===== src/rtl/instruction_fetch_unit_pkg.sv =====
// Shared types for the instruction fetch unit.
// Optional perf counters are enabled with IFU_PERF_COUNTERS_EN.
package instruction_fetch_unit_pkg;

  localparam int INSTR_BYTES = 4;

  typedef enum logic [1:0] {
    BOOT  = 2'd0,
    FETCH = 2'd1,
    DRAIN = 2'd2
  } fetch_state_t;

  typedef struct packed {
    logic [31:0] pc;
    logic [31:0] instr;
  } fetch_entry_t;

endpackage


===== src/rtl/instruction_fetch_unit_sync_fifo.sv =====
// Synchronous FIFO with flush; used for pending PCs and fetched instructions.
// Synchronous active-high reset, flush has priority over push/pop.
module sync_fifo #(
  parameter int WIDTH = 32,
  parameter int DEPTH = 4
) (
  input  logic                     clk,
  input  logic                     reset,
  input  logic                     push,
  input  logic [WIDTH-1:0]         push_data,
  input  logic                     pop,
  output logic [WIDTH-1:0]         pop_data,
  input  logic                     flush,
  output logic                     full,
  output logic                     empty,
  output logic [$clog2(DEPTH):0]   count
);

  localparam int AW = (DEPTH > 1) ? $clog2(DEPTH) : 1;
  localparam int CW = $clog2(DEPTH) + 1;

  logic [WIDTH-1:0] mem_q [DEPTH];
  logic [AW-1:0]    wr_ptr_q, wr_ptr_d;
  logic [AW-1:0]    rd_ptr_q, rd_ptr_d;
  logic [CW-1:0]    count_q, count_d;
  logic             do_push, do_pop;

  function automatic logic [AW-1:0] nxt(input logic [AW-1:0] p);
    return (p == AW'(DEPTH - 1)) ? '0 : p + 1'b1;
  endfunction

  assign full     = (count_q == CW'(DEPTH));
  assign empty    = (count_q == '0);
  assign count    = count_q;
  assign pop_data = mem_q[rd_ptr_q];
  assign do_push  = push && !full;
  assign do_pop   = pop && !empty;

  always_comb begin
    wr_ptr_d = wr_ptr_q;
    rd_ptr_d = rd_ptr_q;
    count_d  = count_q;
    if (flush) begin
      wr_ptr_d = '0;
      rd_ptr_d = '0;
      count_d  = '0;
    end else begin
      if (do_push) wr_ptr_d = nxt(wr_ptr_q);
      if (do_pop)  rd_ptr_d = nxt(rd_ptr_q);
      count_d = count_q + CW'(do_push) - CW'(do_pop);
    end
  end

  always_ff @(posedge clk) begin
    if (reset) begin
      wr_ptr_q <= '0;
      rd_ptr_q <= '0;
      count_q  <= '0;
    end else begin
      wr_ptr_q <= wr_ptr_d;
      rd_ptr_q <= rd_ptr_d;
      count_q  <= count_d;
    end
  end

  always_ff @(posedge clk) begin
    if (do_push && !flush) mem_q[wr_ptr_q] <= push_data;
  end

endmodule


===== src/rtl/instruction_fetch_unit.sv =====
// Fetch stage: PC owner, imem request issue, response queueing, redirect flush.
// Define IFU_PERF_COUNTERS_EN to add perf_fetched/perf_dropped outputs.
module instruction_fetch_unit
  import instruction_fetch_unit_pkg::*;
#(
  parameter logic [31:0] RESET_PC        = 32'h0000_0000,
  parameter int          FIFO_DEPTH      = 4,
  parameter int          MAX_OUTSTANDING = 2
) (
  input  logic        clk,
  input  logic        reset,
  input  logic        redirect_valid,
  input  logic [31:0] redirect_pc,
  output logic        imem_req_valid,
  input  logic        imem_req_ready,
  output logic [31:0] imem_req_addr,
  input  logic        imem_resp_valid,
  input  logic [31:0] imem_resp_data,
  output logic        instr_valid,
  input  logic        instr_ready,
  output logic [31:0] instr_data,
`ifdef IFU_PERF_COUNTERS_EN
  output logic [31:0] perf_fetched,
  output logic [31:0] perf_dropped,
`endif
  output logic [31:0] instr_pc
);

  localparam int OW = $clog2(MAX_OUTSTANDING) + 1;
  localparam int FW = $clog2(FIFO_DEPTH) + 1;

  fetch_state_t  state_q, state_d;
  logic [31:0]   pc_q, pc_d;
  logic [OW-1:0] outstanding_q, outstanding_d;
  logic [OW-1:0] discard_q, discard_d;

  logic          accept, resp_ok, resp_drop, resp_keep, pop;
  logic [31:0]   live_total;
  logic [31:0]   pend_pc;
  logic [OW-1:0] pq_count;
  logic [FW-1:0] iq_count;
  logic          pq_full, pq_empty, iq_full, iq_empty;
  fetch_entry_t  iq_in, iq_head;

  // Pending-PC occupancy equals the live (non-stale) outstanding count.
  assign live_total = 32'(pq_count) + 32'(iq_count);

  assign imem_req_valid = (state_q != BOOT)
                       && (outstanding_q < OW'(MAX_OUTSTANDING))
                       && (live_total < 32'(FIFO_DEPTH))
                       && !pq_full && !iq_full;
  assign imem_req_addr  = pc_q;

  assign accept    = imem_req_valid && imem_req_ready;
  assign resp_ok   = imem_resp_valid && (outstanding_q != '0);
  assign resp_drop = resp_ok && (discard_q != '0);
  assign resp_keep = resp_ok && (discard_q == '0) && !pq_empty;

  assign instr_valid = !iq_empty;
  assign instr_data  = iq_head.instr;
  assign instr_pc    = iq_head.pc;
  assign pop         = instr_valid && instr_ready;
  assign iq_in       = {pend_pc, imem_resp_data};

  always_comb begin
    outstanding_d = outstanding_q + OW'(accept) - OW'(resp_ok);
    discard_d     = discard_q - OW'(resp_drop);
    pc_d          = pc_q;
    if (accept) pc_d = pc_q + 32'(INSTR_BYTES);
    // Anything still in flight after this cycle belongs to the old path.
    if (redirect_valid) begin
      pc_d      = {redirect_pc[31:2], 2'b00};
      discard_d = outstanding_d;
    end
    unique case (state_q)
      BOOT:    state_d = FETCH;
      FETCH,
      DRAIN:   state_d = (discard_d != '0) ? DRAIN : FETCH;
      default: state_d = BOOT;
    endcase
  end

  always_ff @(posedge clk) begin
    if (reset) begin
      state_q       <= BOOT;
      pc_q          <= RESET_PC;
      outstanding_q <= '0;
      discard_q     <= '0;
    end else begin
      state_q       <= state_d;
      pc_q          <= pc_d;
      outstanding_q <= outstanding_d;
      discard_q     <= discard_d;
    end
  end

  sync_fifo #(
    .WIDTH (32),
    .DEPTH (MAX_OUTSTANDING)
  ) u_pend_q (
    .clk       (clk),
    .reset     (reset),
    .push      (accept && !redirect_valid),
    .push_data (pc_q),
    .pop       (resp_keep),
    .pop_data  (pend_pc),
    .flush     (redirect_valid),
    .full      (pq_full),
    .empty     (pq_empty),
    .count     (pq_count)
  );

  sync_fifo #(
    .WIDTH ($bits(fetch_entry_t)),
    .DEPTH (FIFO_DEPTH)
  ) u_instr_q (
    .clk       (clk),
    .reset     (reset),
    .push      (resp_keep),
    .push_data (iq_in),
    .pop       (pop),
    .pop_data  (iq_head),
    .flush     (redirect_valid),
    .full      (iq_full),
    .empty     (iq_empty),
    .count     (iq_count)
  );

`ifdef IFU_PERF_COUNTERS_EN
  logic [31:0] perf_fetched_q, perf_fetched_d;
  logic [31:0] perf_dropped_q, perf_dropped_d;

  // A head popped in the redirect cycle counts as fetched, not flushed.
  always_comb begin
    perf_fetched_d = perf_fetched_q + 32'(pop);
    perf_dropped_d = perf_dropped_q + 32'(resp_drop);
    if (redirect_valid)
      perf_dropped_d = perf_dropped_d + 32'(iq_count) - 32'(pop);
  end

  always_ff @(posedge clk) begin
    if (reset) begin
      perf_fetched_q <= '0;
      perf_dropped_q <= '0;
    end else begin
      perf_fetched_q <= perf_fetched_d;
      perf_dropped_q <= perf_dropped_d;
    end
  end

  assign perf_fetched = perf_fetched_q;
  assign perf_dropped = perf_dropped_q;
`endif

endmodule


===== config.mk =====
export PLATFORM = ihp-sg13g2
export DESIGN_NAME = instruction_fetch_unit
export DESIGN_NICKNAME = d
export VERILOG_FILES = /design/src/rtl/instruction_fetch_unit_pkg.sv /design/src/rtl/instruction_fetch_unit_sync_fifo.sv /design/src/rtl/instruction_fetch_unit.sv
export SDC_FILE = /design/constraint.sdc
export NUM_CORES = 1
export LEC_CHECK = 0
export BUFFER_PORTS_ARGS = -buffer_cell sg13g2_buf_2
export CAP_MARGIN = 20
export CORE_MARGIN = 20
export CORE_UTILIZATION = 53
export CTS_CLUSTER_SIZE = 4
export DETAILED_ROUTE_END_ITERATION = 7
export PLACE_DENSITY_LB_ADDON = 0.12
export SYNTH_ARGS = -nofsm -noshare
export SYNTH_HDL_FRONTEND = slang
export SYNTH_SLANG_ARGS = --single-unit
export TNS_END_PERCENT = 30

===== constraint.sdc =====
create_clock -name clk -period 1.35 [get_ports clk]
set_input_delay 0.2025 -clock clk [delete_from_list [all_inputs] [get_ports clk]]
set_output_delay 0.2025 -clock clk [all_outputs]
set_load 0.02 [all_outputs]

==> results of run 1 <==
-- sequential cells by signal, indices dropped and copies added, names as in the netlist, named ones only --
signal	count
u_instr_q.mem_q	248
u_instr_q.wr_ptr_q	2
imem_req_addr	30
outstanding_q	2
u_instr_q.rd_ptr_q	2
u_pend_q.rd_ptr_q	1
u_pend_q.mem_q	60
state_q	2
u_pend_q.count	2
u_instr_q.count	3
u_pend_q.wr_ptr_q	1
discard_q	2
-- Yosys cell counts --
master / number / area share, %
nor4_1: 6 / 0.22
buf_2: 33 / 1.0
nor2b_1: 42 / 1.3
buf_8: 15 / 1.2
nor4_2: 3 / 0.22
and4_1: 6 / 0.29
nand2b_1: 3 / 0.091
a221oi_1: 4 / 0.19
nand3_1: 17 / 0.51
nor2_2: 1 / 0.036
o21ai_1: 110 / 3.3
a21oi_1: 95 / 2.9
inv_1: 14 / 0.25
mux2_1: 192 / 12
or4_1: 4 / 0.19
tielo: 1 / 0.024
xor2_1: 7 / 0.34
a22oi_1: 2 / 0.072
or2_1: 4 / 0.12
dfrbpq_1: 358 / 58
tiehi: 1 / 0.024
or3_1: 1 / 0.042
buf_4: 23 / 1.1
xnor2_1: 22 / 1.1
buf_1: 46 / 1.1
a21o_1: 2 / 0.085
nor3_1: 21 / 0.63
nor3_2: 3 / 0.16
and3_1: 4 / 0.17
nand2_2: 1 / 0.036
and2_1: 5 / 0.15
nand2_1: 132 / 3.2
nor2_1: 69 / 1.7
nand4_1: 13 / 0.47
mux4_1: 62 / 7.9
-- layer usage --
layer,wire (um),share of wire [%]
Metal2,33800,57
Metal3,24200,41
Metal4,1130,1.9
Metal5,0,0
-- cell type report --
class / count / share of cell area (%)
Multi-Input combinational cell: 831 / 25.9
Tie cell: 362 / 6.05
Sequential cell: 358 / 40.5
Inverter: 14 / 0.180
Clock inverter: 1 / 0.0167
Timing Repair Buffer: 479 / 15.4
Clock buffer: 127 / 12.0
-- cells in the final DEF, fill, tap and decap left out, drive strengths merged, types with 2 or more instances in the layout --
master / Yosys / layout
buf: 117 / 551
tiehi: 1 / 358
dfrbpq: 358 / 358
mux2: 192 / 192
nand2: 133 / 133
o21ai: 110 / 110
a21oi: 95 / 95
nor2: 70 / 70
mux4: 62 / 62
dlygate4sd3: 0 / 55
nor2b: 42 / 42
nor3: 24 / 24
xnor2: 22 / 22
nand3: 17 / 17
inv: 14 / 15
nand4: 13 / 13
nor4: 9 / 9
xor2: 7 / 7
and4: 6 / 6
and2: 5 / 5
or2: 4 / 4
a221oi: 4 / 4
or4: 4 / 4
tielo: 1 / 4
and3: 4 / 4
nand2b: 3 / 3
a21o: 2 / 2
a22oi: 2 / 2
-- power groups by stage --
stage                     Clock (uW)  Sequential, uW  Combinational, uW
after detailed placement           0           16100               2560
after floorplan                    0           16000               1750
final                          16500           16000               3080
after global placement             0           16000               2510
after global routing           17000           16100               3350
after CTS                      16600           16000               2870
-- path summary, 6_finish.rpt --
check | depth (start not counted) | slack, ns | to
setup / recovery | 14 | -0.11 | imem_req_addr[18]
hold reg to reg | 2 | 0.28 | u_instr_q.mem_q[1][59]
hold / removal | 2 | 0.03 | u_instr_q.mem_q[2][7]
setup reg to reg | 14 | -0.11 | imem_req_addr[18]
-- metrics by stage --
stage | setup TNS (ns) | util, % | hold slack [ns] | worst slack, ns | instance area, um^2
after floorplan | -0.886 | - | 0.262 | -0.0292 | 32700
after global placement | -22.35 | 63.2 | 0.271 | -0.129 | 35200
after detailed placement | -23.57 | 63.2 | 0.276 | -0.143 | 35200
after CTS | -9.65 | 76.0 | 0.00172 | -0.102 | 42300
after global routing | -26.30 | 77.9 | 0.00692 | -0.177 | 43400
final | -6.38 | 77.9 | 0.0334 | -0.109 | 43400
-- cells by family after synthesis --
group           Yosys count  synth area share, %
xor+xnor                 29                 1.40
compound gates          213                 6.54
mux                     254                 19.5
buf+inv                 131                 4.65
flops                   358                 58.4
other cells               2               0.0483
simple gates            335                 9.47
-- what timing repair did --
| action | 4_1_cts | 5_1_grt |
|---|---|---|
| pin swaps | 17 | 41 |
| gates resized for setup | 101 | 95 |
| setup buffers | 23 | 38 |
| gates cloned | 0 | 0 |
| setup endpoints to repair | 297 | 372 |
| hold buffers | 49 | 6 |
| hold endpoints to repair | 101 | 16 |
==> out/results.ini, run 1 <==
[die]
row_count=62
tapCellCount=0
coreArea_um2=55700
die_h_um=278
die_w_um=278
dieArea_um2=77300
io_pins=168
initial_core_util_pct=53.9

[synthesis]
yosys_warnings=1
ys_ff_latch=358
synth.distinct_cells=35
yosysSeqAreaShare_pct=58.4
netlist_area_um2=30000
postSynthCellCount=1322
synth_area_per_cell_um2=22.7

[critical_path]
slowest_stage=dfrbpq_2
cp_data_required_time_ns=1.63
crit_buf_inv=10
path_delay_family=buffers and inverters
crit_arrival_ns=1.74
worst_setup_path_start_kind=register
endpoint_kind=register
startpoint=imem_req_addr[16]
cpPeakStageDelay_ns=0.19
crit_path_frequent_cell=buf_1
r2r-start=imem_req_addr[16]
cp_max_fo=2
crit_type=register to register
path_cells=nand2_2 > buf_1 > buf_1 > buf_1 > buf_1 > buf_1 > buf_1 > buf_1 > buf_1 > buf_1 > buf_2 > nor4_2 > xnor2_1 > a21oi_1

[pwr]
leakage_uw=1.22
power_frac_clock_pct=46.4
vdd_drop_max_uv=13400
power_uw=35500
switching_share_pct=17.2
power.share.combinational_pct=8.7
power_per_cell_area_nw_per_um2=819
internal_power_uw=29400
p_sw_uw=6110
p_seq_share_pct=45.0

[routing]
drc=0
firstDrtPassIters=4
avgRoutedWirePerCell_um=27.2
viasPerCell=5.48
dr.first_iter.drc_count=459
ant_nets=0
wl_um=59100
vias=11895

[timing]
worst_clock_skew_ns=0.0281
finalHoldViolations=0
clock.fmax_mhz=685
max_slew_margin_pct=87.5
tightest_slew_ns=0.314
setup_viol=224
fin_crit_sh_pct=108
slew_violations=0
min_period_ns=1.46
drv_fanout=1
worst_slack_ns=-0.109
rsz0062_at_grt=true

[global_routing]
grt_pass1_wl_um=89900
grt_util_metal4_pct=0.0223
grt_busiest_layer=Metal2
grt_use_metal3_pct=14.9
track_usage_pct=9.81
grt_overflow=0
grt_max_degree=17
first_global_vias=12719
grt_use_metal2_pct=25.4
antenna_found_initial=0

[clock_network]
clk_pin_slew_ns=0.02
clock_latency_ns=0.42
root_buffer=buf_8
h-tree-depth=4
cts_tree=done
numCtsBuffers=107
cts.path.max_buffers=3
cts_sinks=358

[hold_path]
min-delay-start=imem_resp_data[7]
holdCritPathClass=input port to register

[final_layout]
fin_nets=2223
fill_cells=1960
antennaDiodeCount=0
final_cells=2172
seqCellArea_um2=17600
multi_input_area_um2=11200
area_growth_pct=44.5
drive_above_1_share_pct=21.8

[place]
dpl.hpwl_um=41300
dp_cells=1930
io_buffers=161
gp_congestion=0.545

[outcome]
violations=fanout limit, setup timing
status=finished with violations

[job]
drv_cap=0

Power figures use the tool's default switching activity.
==> run 2: changes to the inputs <==
RECOVER_POWER = 50   (was unset)
==> out/results.ini, run 2 (synthesized netlist as in run 1, its figures left out) <==
[routing]
dr_wl_metal4_um=913
vias=11949
viasPerCell=5.50
firstDrtPassIters=5
wl_metal2_um=34000
ant_nets=0
avgRoutedWirePerCell_um=27.3
drc=0
dr.first_iter.drc_count=455
wl_metal3_um=24300
wl_um=59200

[final_layout]
multi_input_area_um2=11200
final_cell_mix=358 x tiehi, 343 x dfrbpq_1, 192 x mux2_1
final_common_cell=tiehi
utilization_pct=77.8
largest_reg_flops=248
fin_nets=2223
area_growth_pct=44.3
fill_cells=1978
antennaDiodeCount=0
seqCellArea_um2=17600
drive_above_1_share_pct=20.4
largest-register=u_instr_q.mem_q

[timing]
slew_violations=0
rsz0062_at_grt=true
tightest_slew_ns=0.317
finalHoldViolations=0
max_slew_margin_pct=87.4
min_period_ns=1.48
worst_slack_ns=-0.126
clock.fmax_mhz=677
worst_clock_skew_ns=0.0289
drv_fanout=1
fin_crit_sh_pct=109
setup_viol=269
timing.hold.ws_ns=0.0334

[die]
row_count=62
die_w_um=278
die_h_um=278
coreArea_um2=55700
dieArea_um2=77300
initial_core_util_pct=53.9
tapCellCount=0
io_pins=168

[critical_path]
r2r-start=imem_req_addr[16]
crit_type=register to register
crit_arrival_ns=1.76
r2r_cells=14
r2r_slack_ns=-0.13
cp_data_required_time_ns=1.63
timing.rr.end=imem_req_addr[18]
crit_end=imem_req_addr[18]
startpoint=imem_req_addr[16]
worst_setup_path_start_kind=register
endpoint_kind=register
cp_max_fo=2

[outcome]
status=finished with violations
violations=fanout limit, setup timing

[place]
io_buffers=161
dpl.hpwl_um=41300
dp_slack_ns=-0.143
gp_congestion=0.545

[pwr]
switching_share_pct=17.2
p_sw_uw=6120
vdd_drop_max_uv=13400
power.share.combinational_pct=8.6
power_frac_clock_pct=46.4
power_per_cell_area_nw_per_um2=820
leakage_uw=1.22
p_seq_share_pct=45.0
internal_power_uw=29400

[clock_network]
cts_sinks=358
root_buffer=buf_8
numCtsBuffers=107
h-tree-depth=4
cts.path.max_buffers=3
clock_latency_ns=0.42
clk_pin_slew_ns=0.02
cts_tree=done

[global_routing]
track_usage_pct=9.81
first_global_vias=12719
antenna_found_initial=0
grt_max_degree=17
grt_pass1_wl_um=89900
grt_overflow=0

[job]
drv_cap=0

[hold_path]
holdCritPathClass=input port to register

run 2: cell types whose count changed in the layout (fill, tap and decap cells not counted):
cell / delta
nand2b_1: +1
buf_2: -27
nand2b_2: -1
buf_1: +28
buf_8: -1
nand2_2: -1
nand2_1: +1
run 2: worst min-delay path by stage:
stage / from / endpoint / slack (ns) / cells past startpoint
final: imem_resp_data[7] / u_instr_q.mem_q[2][7] / 0.03 / 2
after CTS: redirect_pc[22] / imem_req_addr[22] / 0.002 / 3
after global routing: imem_resp_data[7] / u_instr_q.mem_q[0][7] / 0.007 / 2
after detailed placement: u_instr_q.mem_q[1][56] / u_instr_q.mem_q[1][56] / 0.28 / 2
after floorplan: u_instr_q.mem_q[1][34] / u_instr_q.mem_q[1][34] / 0.26 / 2
after global placement: u_instr_q.mem_q[2][49] / u_instr_q.mem_q[2][49] / 0.27 / 2
run 2: worst max-delay path, stage by stage, from the launching register on:
cell	delay (ns)
dfrbpq_2	0.19
nand2_2	0.06
buf_1	0.07
buf_1	0.07
buf_1	0.06
buf_1	0.07
buf_1	0.08
buf_1	0.08
buf_1	0.07
buf_1	0.06
buf_1	0.07
buf_2	0.09
nor4_2	0.15
xnor2_1	0.12
a21oi_1	0.09
run 2: power groups by stage:
| stage | combinational, uW | clock, uW | sequential [uW] |
|---|---|---|---|
| 2_1_floorplan | 1750 | 0 | 16000 |
| 3_3_place_gp | 2510 | 0 | 16000 |
| 3_5_place_dp | 2560 | 0 | 16100 |
| 4_1_cts | 2870 | 16600 | 16000 |
| 5_1_grt | 3340 | 17000 | 16100 |
| 6_report | 3070 | 16500 | 16000 |
run 2: repair_timing:
item,CTS,global route
gates resized for setup,101,95
pin swaps,17,41
endpoints found under the hold margin,101,16
setup endpoints to repair,297,372
setup buffers,23,38
hold buffers,49,6
run 2: area by class of cell:
| cell class | instances | share of cell area (%) |
|---|---|---|
| Sequential cell | 358 | 40.5 |
| Timing Repair Buffer | 479 | 15.2 |
| Clock inverter | 1 | 0.0168 |
| Clock buffer | 127 | 12.0 |
| Tie cell | 362 | 6.06 |
| Inverter | 14 | 0.180 |
| Multi-Input combinational cell | 831 | 25.9 |
run 2: metal layers:
layer	up-vias	GRT usage [%]	share of wire [%]
Metal1	6383	-	-
Metal2	5420	25.4	57
Metal3	146	14.9	41
Metal5	-	0	0
Metal4	0	0.0223	1.5
run 2: metrics by stage:
stage                     instance area, um^2  cells  TNS, ns  total power (uW)
after floorplan                         32700   1682   -0.886             17700
after global placement                  35200   1930   -22.35             18600
after detailed placement                35200   1930   -23.57             18600
after CTS                               42300   2130    -9.65             35400
after global routing                    43300   2172   -31.18             36400
final                                   43300   2172    -9.35             35500
==> run 3: changes to the inputs <==
CORE_ASPECT_RATIO = 1.75   (was unset)
==> out/results.ini, run 3 (synthesized netlist as in run 1, its figures left out) <==
[timing]
rsz0062_at_grt=true
worst_slack_ns=-0.0654
tns_ns=-2.97
min_period_ns=1.42
timing.hold.ws_ns=0.0655
worst_clock_skew_ns=0.00657
clock.fmax_mhz=706
fin_crit_sh_pct=105
tightest_slew_ns=0.371
finalHoldViolations=0
drv_fanout=1
setup_viol=139
max_slew_margin_pct=85.2
slew_violations=0

[critical_path]
path_depth=9
r2r_cells=9
cp_max_fo=7
crit_path_frequent_cell=buf_4
endpoint_kind=register
cp_data_required_time_ns=1.55
timing.rr.end=u_instr_q.mem_q[0][23]
path_delay_family=simple AND/OR/NAND/NOR gates
r2r_slack_ns=-0.07
cpPeakStageDelay_ns=0.21
path_cells=buf_1 > nor2_1 > nor4_2 > nand2_2 > or4_1 > buf_4 > buf_4 > buf_8 > mux2_1
crit_type=register to register
crit_buf_inv=4
r2r-start=u_pend_q.count[1]
worst_setup_path_start_kind=register
slowest_stage=or4_1
crit_arrival_ns=1.62
startpoint=u_pend_q.count[1]
crit_end=u_instr_q.mem_q[0][23]

[final_layout]
drive_above_1_share_pct=20.1
final_cell_mix=358 x tiehi, 349 x dfrbpq_1, 192 x mux2_1
antennaDiodeCount=0
fin_nets=2146
largest-register=u_instr_q.mem_q
final_common_cell=tiehi
area_growth_pct=38.9
largest_reg_flops=248

[global_routing]
grt_max_degree=17
grt_pass1_wl_um=87600
antenna_found_initial=0
track_usage_pct=9.64
first_global_vias=12403
grt_overflow=0

[pwr]
internal_power_uw=29300
p_seq_share_pct=45.2
power_frac_clock_pct=46.7
leakage_uw=1.26
switching_share_pct=17.1
vdd_drop_max_uv=19200
p_sw_uw=6050
power_uw=35300
power_per_cell_area_nw_per_um2=847
power.share.combinational_pct=8.2

[die]
initial_core_util_pct=54.0
dieArea_um2=78000
die_h_um=355
row_count=82
io_pins=168
coreArea_um2=55600
tapCellCount=0
die_w_um=220

[clock_network]
root_buffer=buf_16
clk_pin_slew_ns=0.02
numCtsBuffers=107
cts_sinks=358
cts.path.max_buffers=3
h-tree-depth=4
cts_tree=done
clock_latency_ns=0.32

[routing]
viasPerCell=5.62
drc=0
vias=11753
avgRoutedWirePerCell_um=27.2
wl_um=56800
dr.first_iter.drc_count=484
ant_nets=0
firstDrtPassIters=5

[place]
dp_slack_ns=-0.132
gp_congestion=0.535
dpl.hpwl_um=41900
io_buffers=161

[hold_path]
holdCritPathClass=input port to register
min_path_cells=3

[outcome]
violations=fanout limit, setup timing
status=finished with violations

[job]
drv_cap=0

-- run 3: cell types whose count changed in the layout (fill, tap and decap cells not counted), moves of 3 or more --
cell / previous run / this run
nand2_2: 4 / 1
buf_4: 34 / 43
nor2_1: 66 / 69
nor2_2: 4 / 1
buf_1: 158 / 137
dlygate4sd3_1: 55 / 0
buf_8: 72 / 66
dfrbpq_2: 15 / 9
nand2_1: 129 / 132
buf_16: 137 / 125
buf_2: 150 / 154
dfrbpq_1: 343 / 349
-- run 3: stage by stage --
step,cells,utilization (%),area [um^2]
finish,2091,74.9,41700
CTS,2083,74.0,41200
detailed placement,1951,63.9,35600
global placement,1951,63.9,35600
global route,2091,74.9,41700
floorplan,1682,-,32700
-- run 3: repair_timing --
item | CTS | global route
endpoints found under the setup margin | 172 | 392
gates resized for setup | 49 | 62
pin swaps | 14 | 23
hold buffers | 0 | 0
setup buffers | 8 | 10
gates cloned | 0 | 0
-- run 3: how the worst min path moves through the flow --
stage                                 from                      to  slack, ns
CTS                        redirect_pc[26]       imem_req_addr[26]       0.02
finish                     redirect_pc[10]       imem_req_addr[10]       0.07
floorplan           u_instr_q.mem_q[1][34]  u_instr_q.mem_q[1][34]       0.26
detailed placement  u_instr_q.mem_q[0][58]  u_instr_q.mem_q[0][58]       0.28
global route               redirect_pc[10]       imem_req_addr[10]       0.02
global placement    u_instr_q.mem_q[2][37]  u_instr_q.mem_q[2][37]       0.27
-- run 3: area by class of cell --
type | count | area, um^2
Sequential cell | 358 | 17600
Fill cell | 2135 | 13900
Multi-Input combinational cell | 831 | 11200
Clock buffer | 123 | 5200
Timing Repair Buffer | 402 | 5040
Tie cell | 362 | 2630
Inverter | 14 | 76.2
Clock inverter | 1 | 7.26
-- run 3: worst reg2reg max path, stage delays in order (launching register included) --
cell,delay [ns]
dfrbpq_1,0.20
buf_1,0.12
nor2_1,0.05
nor4_2,0.12
nand2_2,0.13
or4_1,0.21
buf_4,0.10
buf_4,0.11
buf_8,0.10
mux2_1,0.14
-- run 3: power by group through the flow --
| stage | clock network, uW | logic (uW) | registers, uW |
|---|---|---|---|
| finish | 16500 | 2880 | 16000 |
| global route | 17000 | 3150 | 16000 |
| CTS | 16600 | 2700 | 16000 |
| detailed placement | 0 | 2600 | 16100 |
| global placement | 0 | 2560 | 16000 |
| floorplan | 0 | 1750 | 16000 |
-- run 3: routing by layer --
layer   wire length [um]  vias to the layer above  GRT usage, %
Metal1                 -                     6216             -
Metal2             33100                     5353          26.0
Metal3             22500                      184          13.8
Metal4              1240                        0        0.0448
Metal5                 0                        -             0
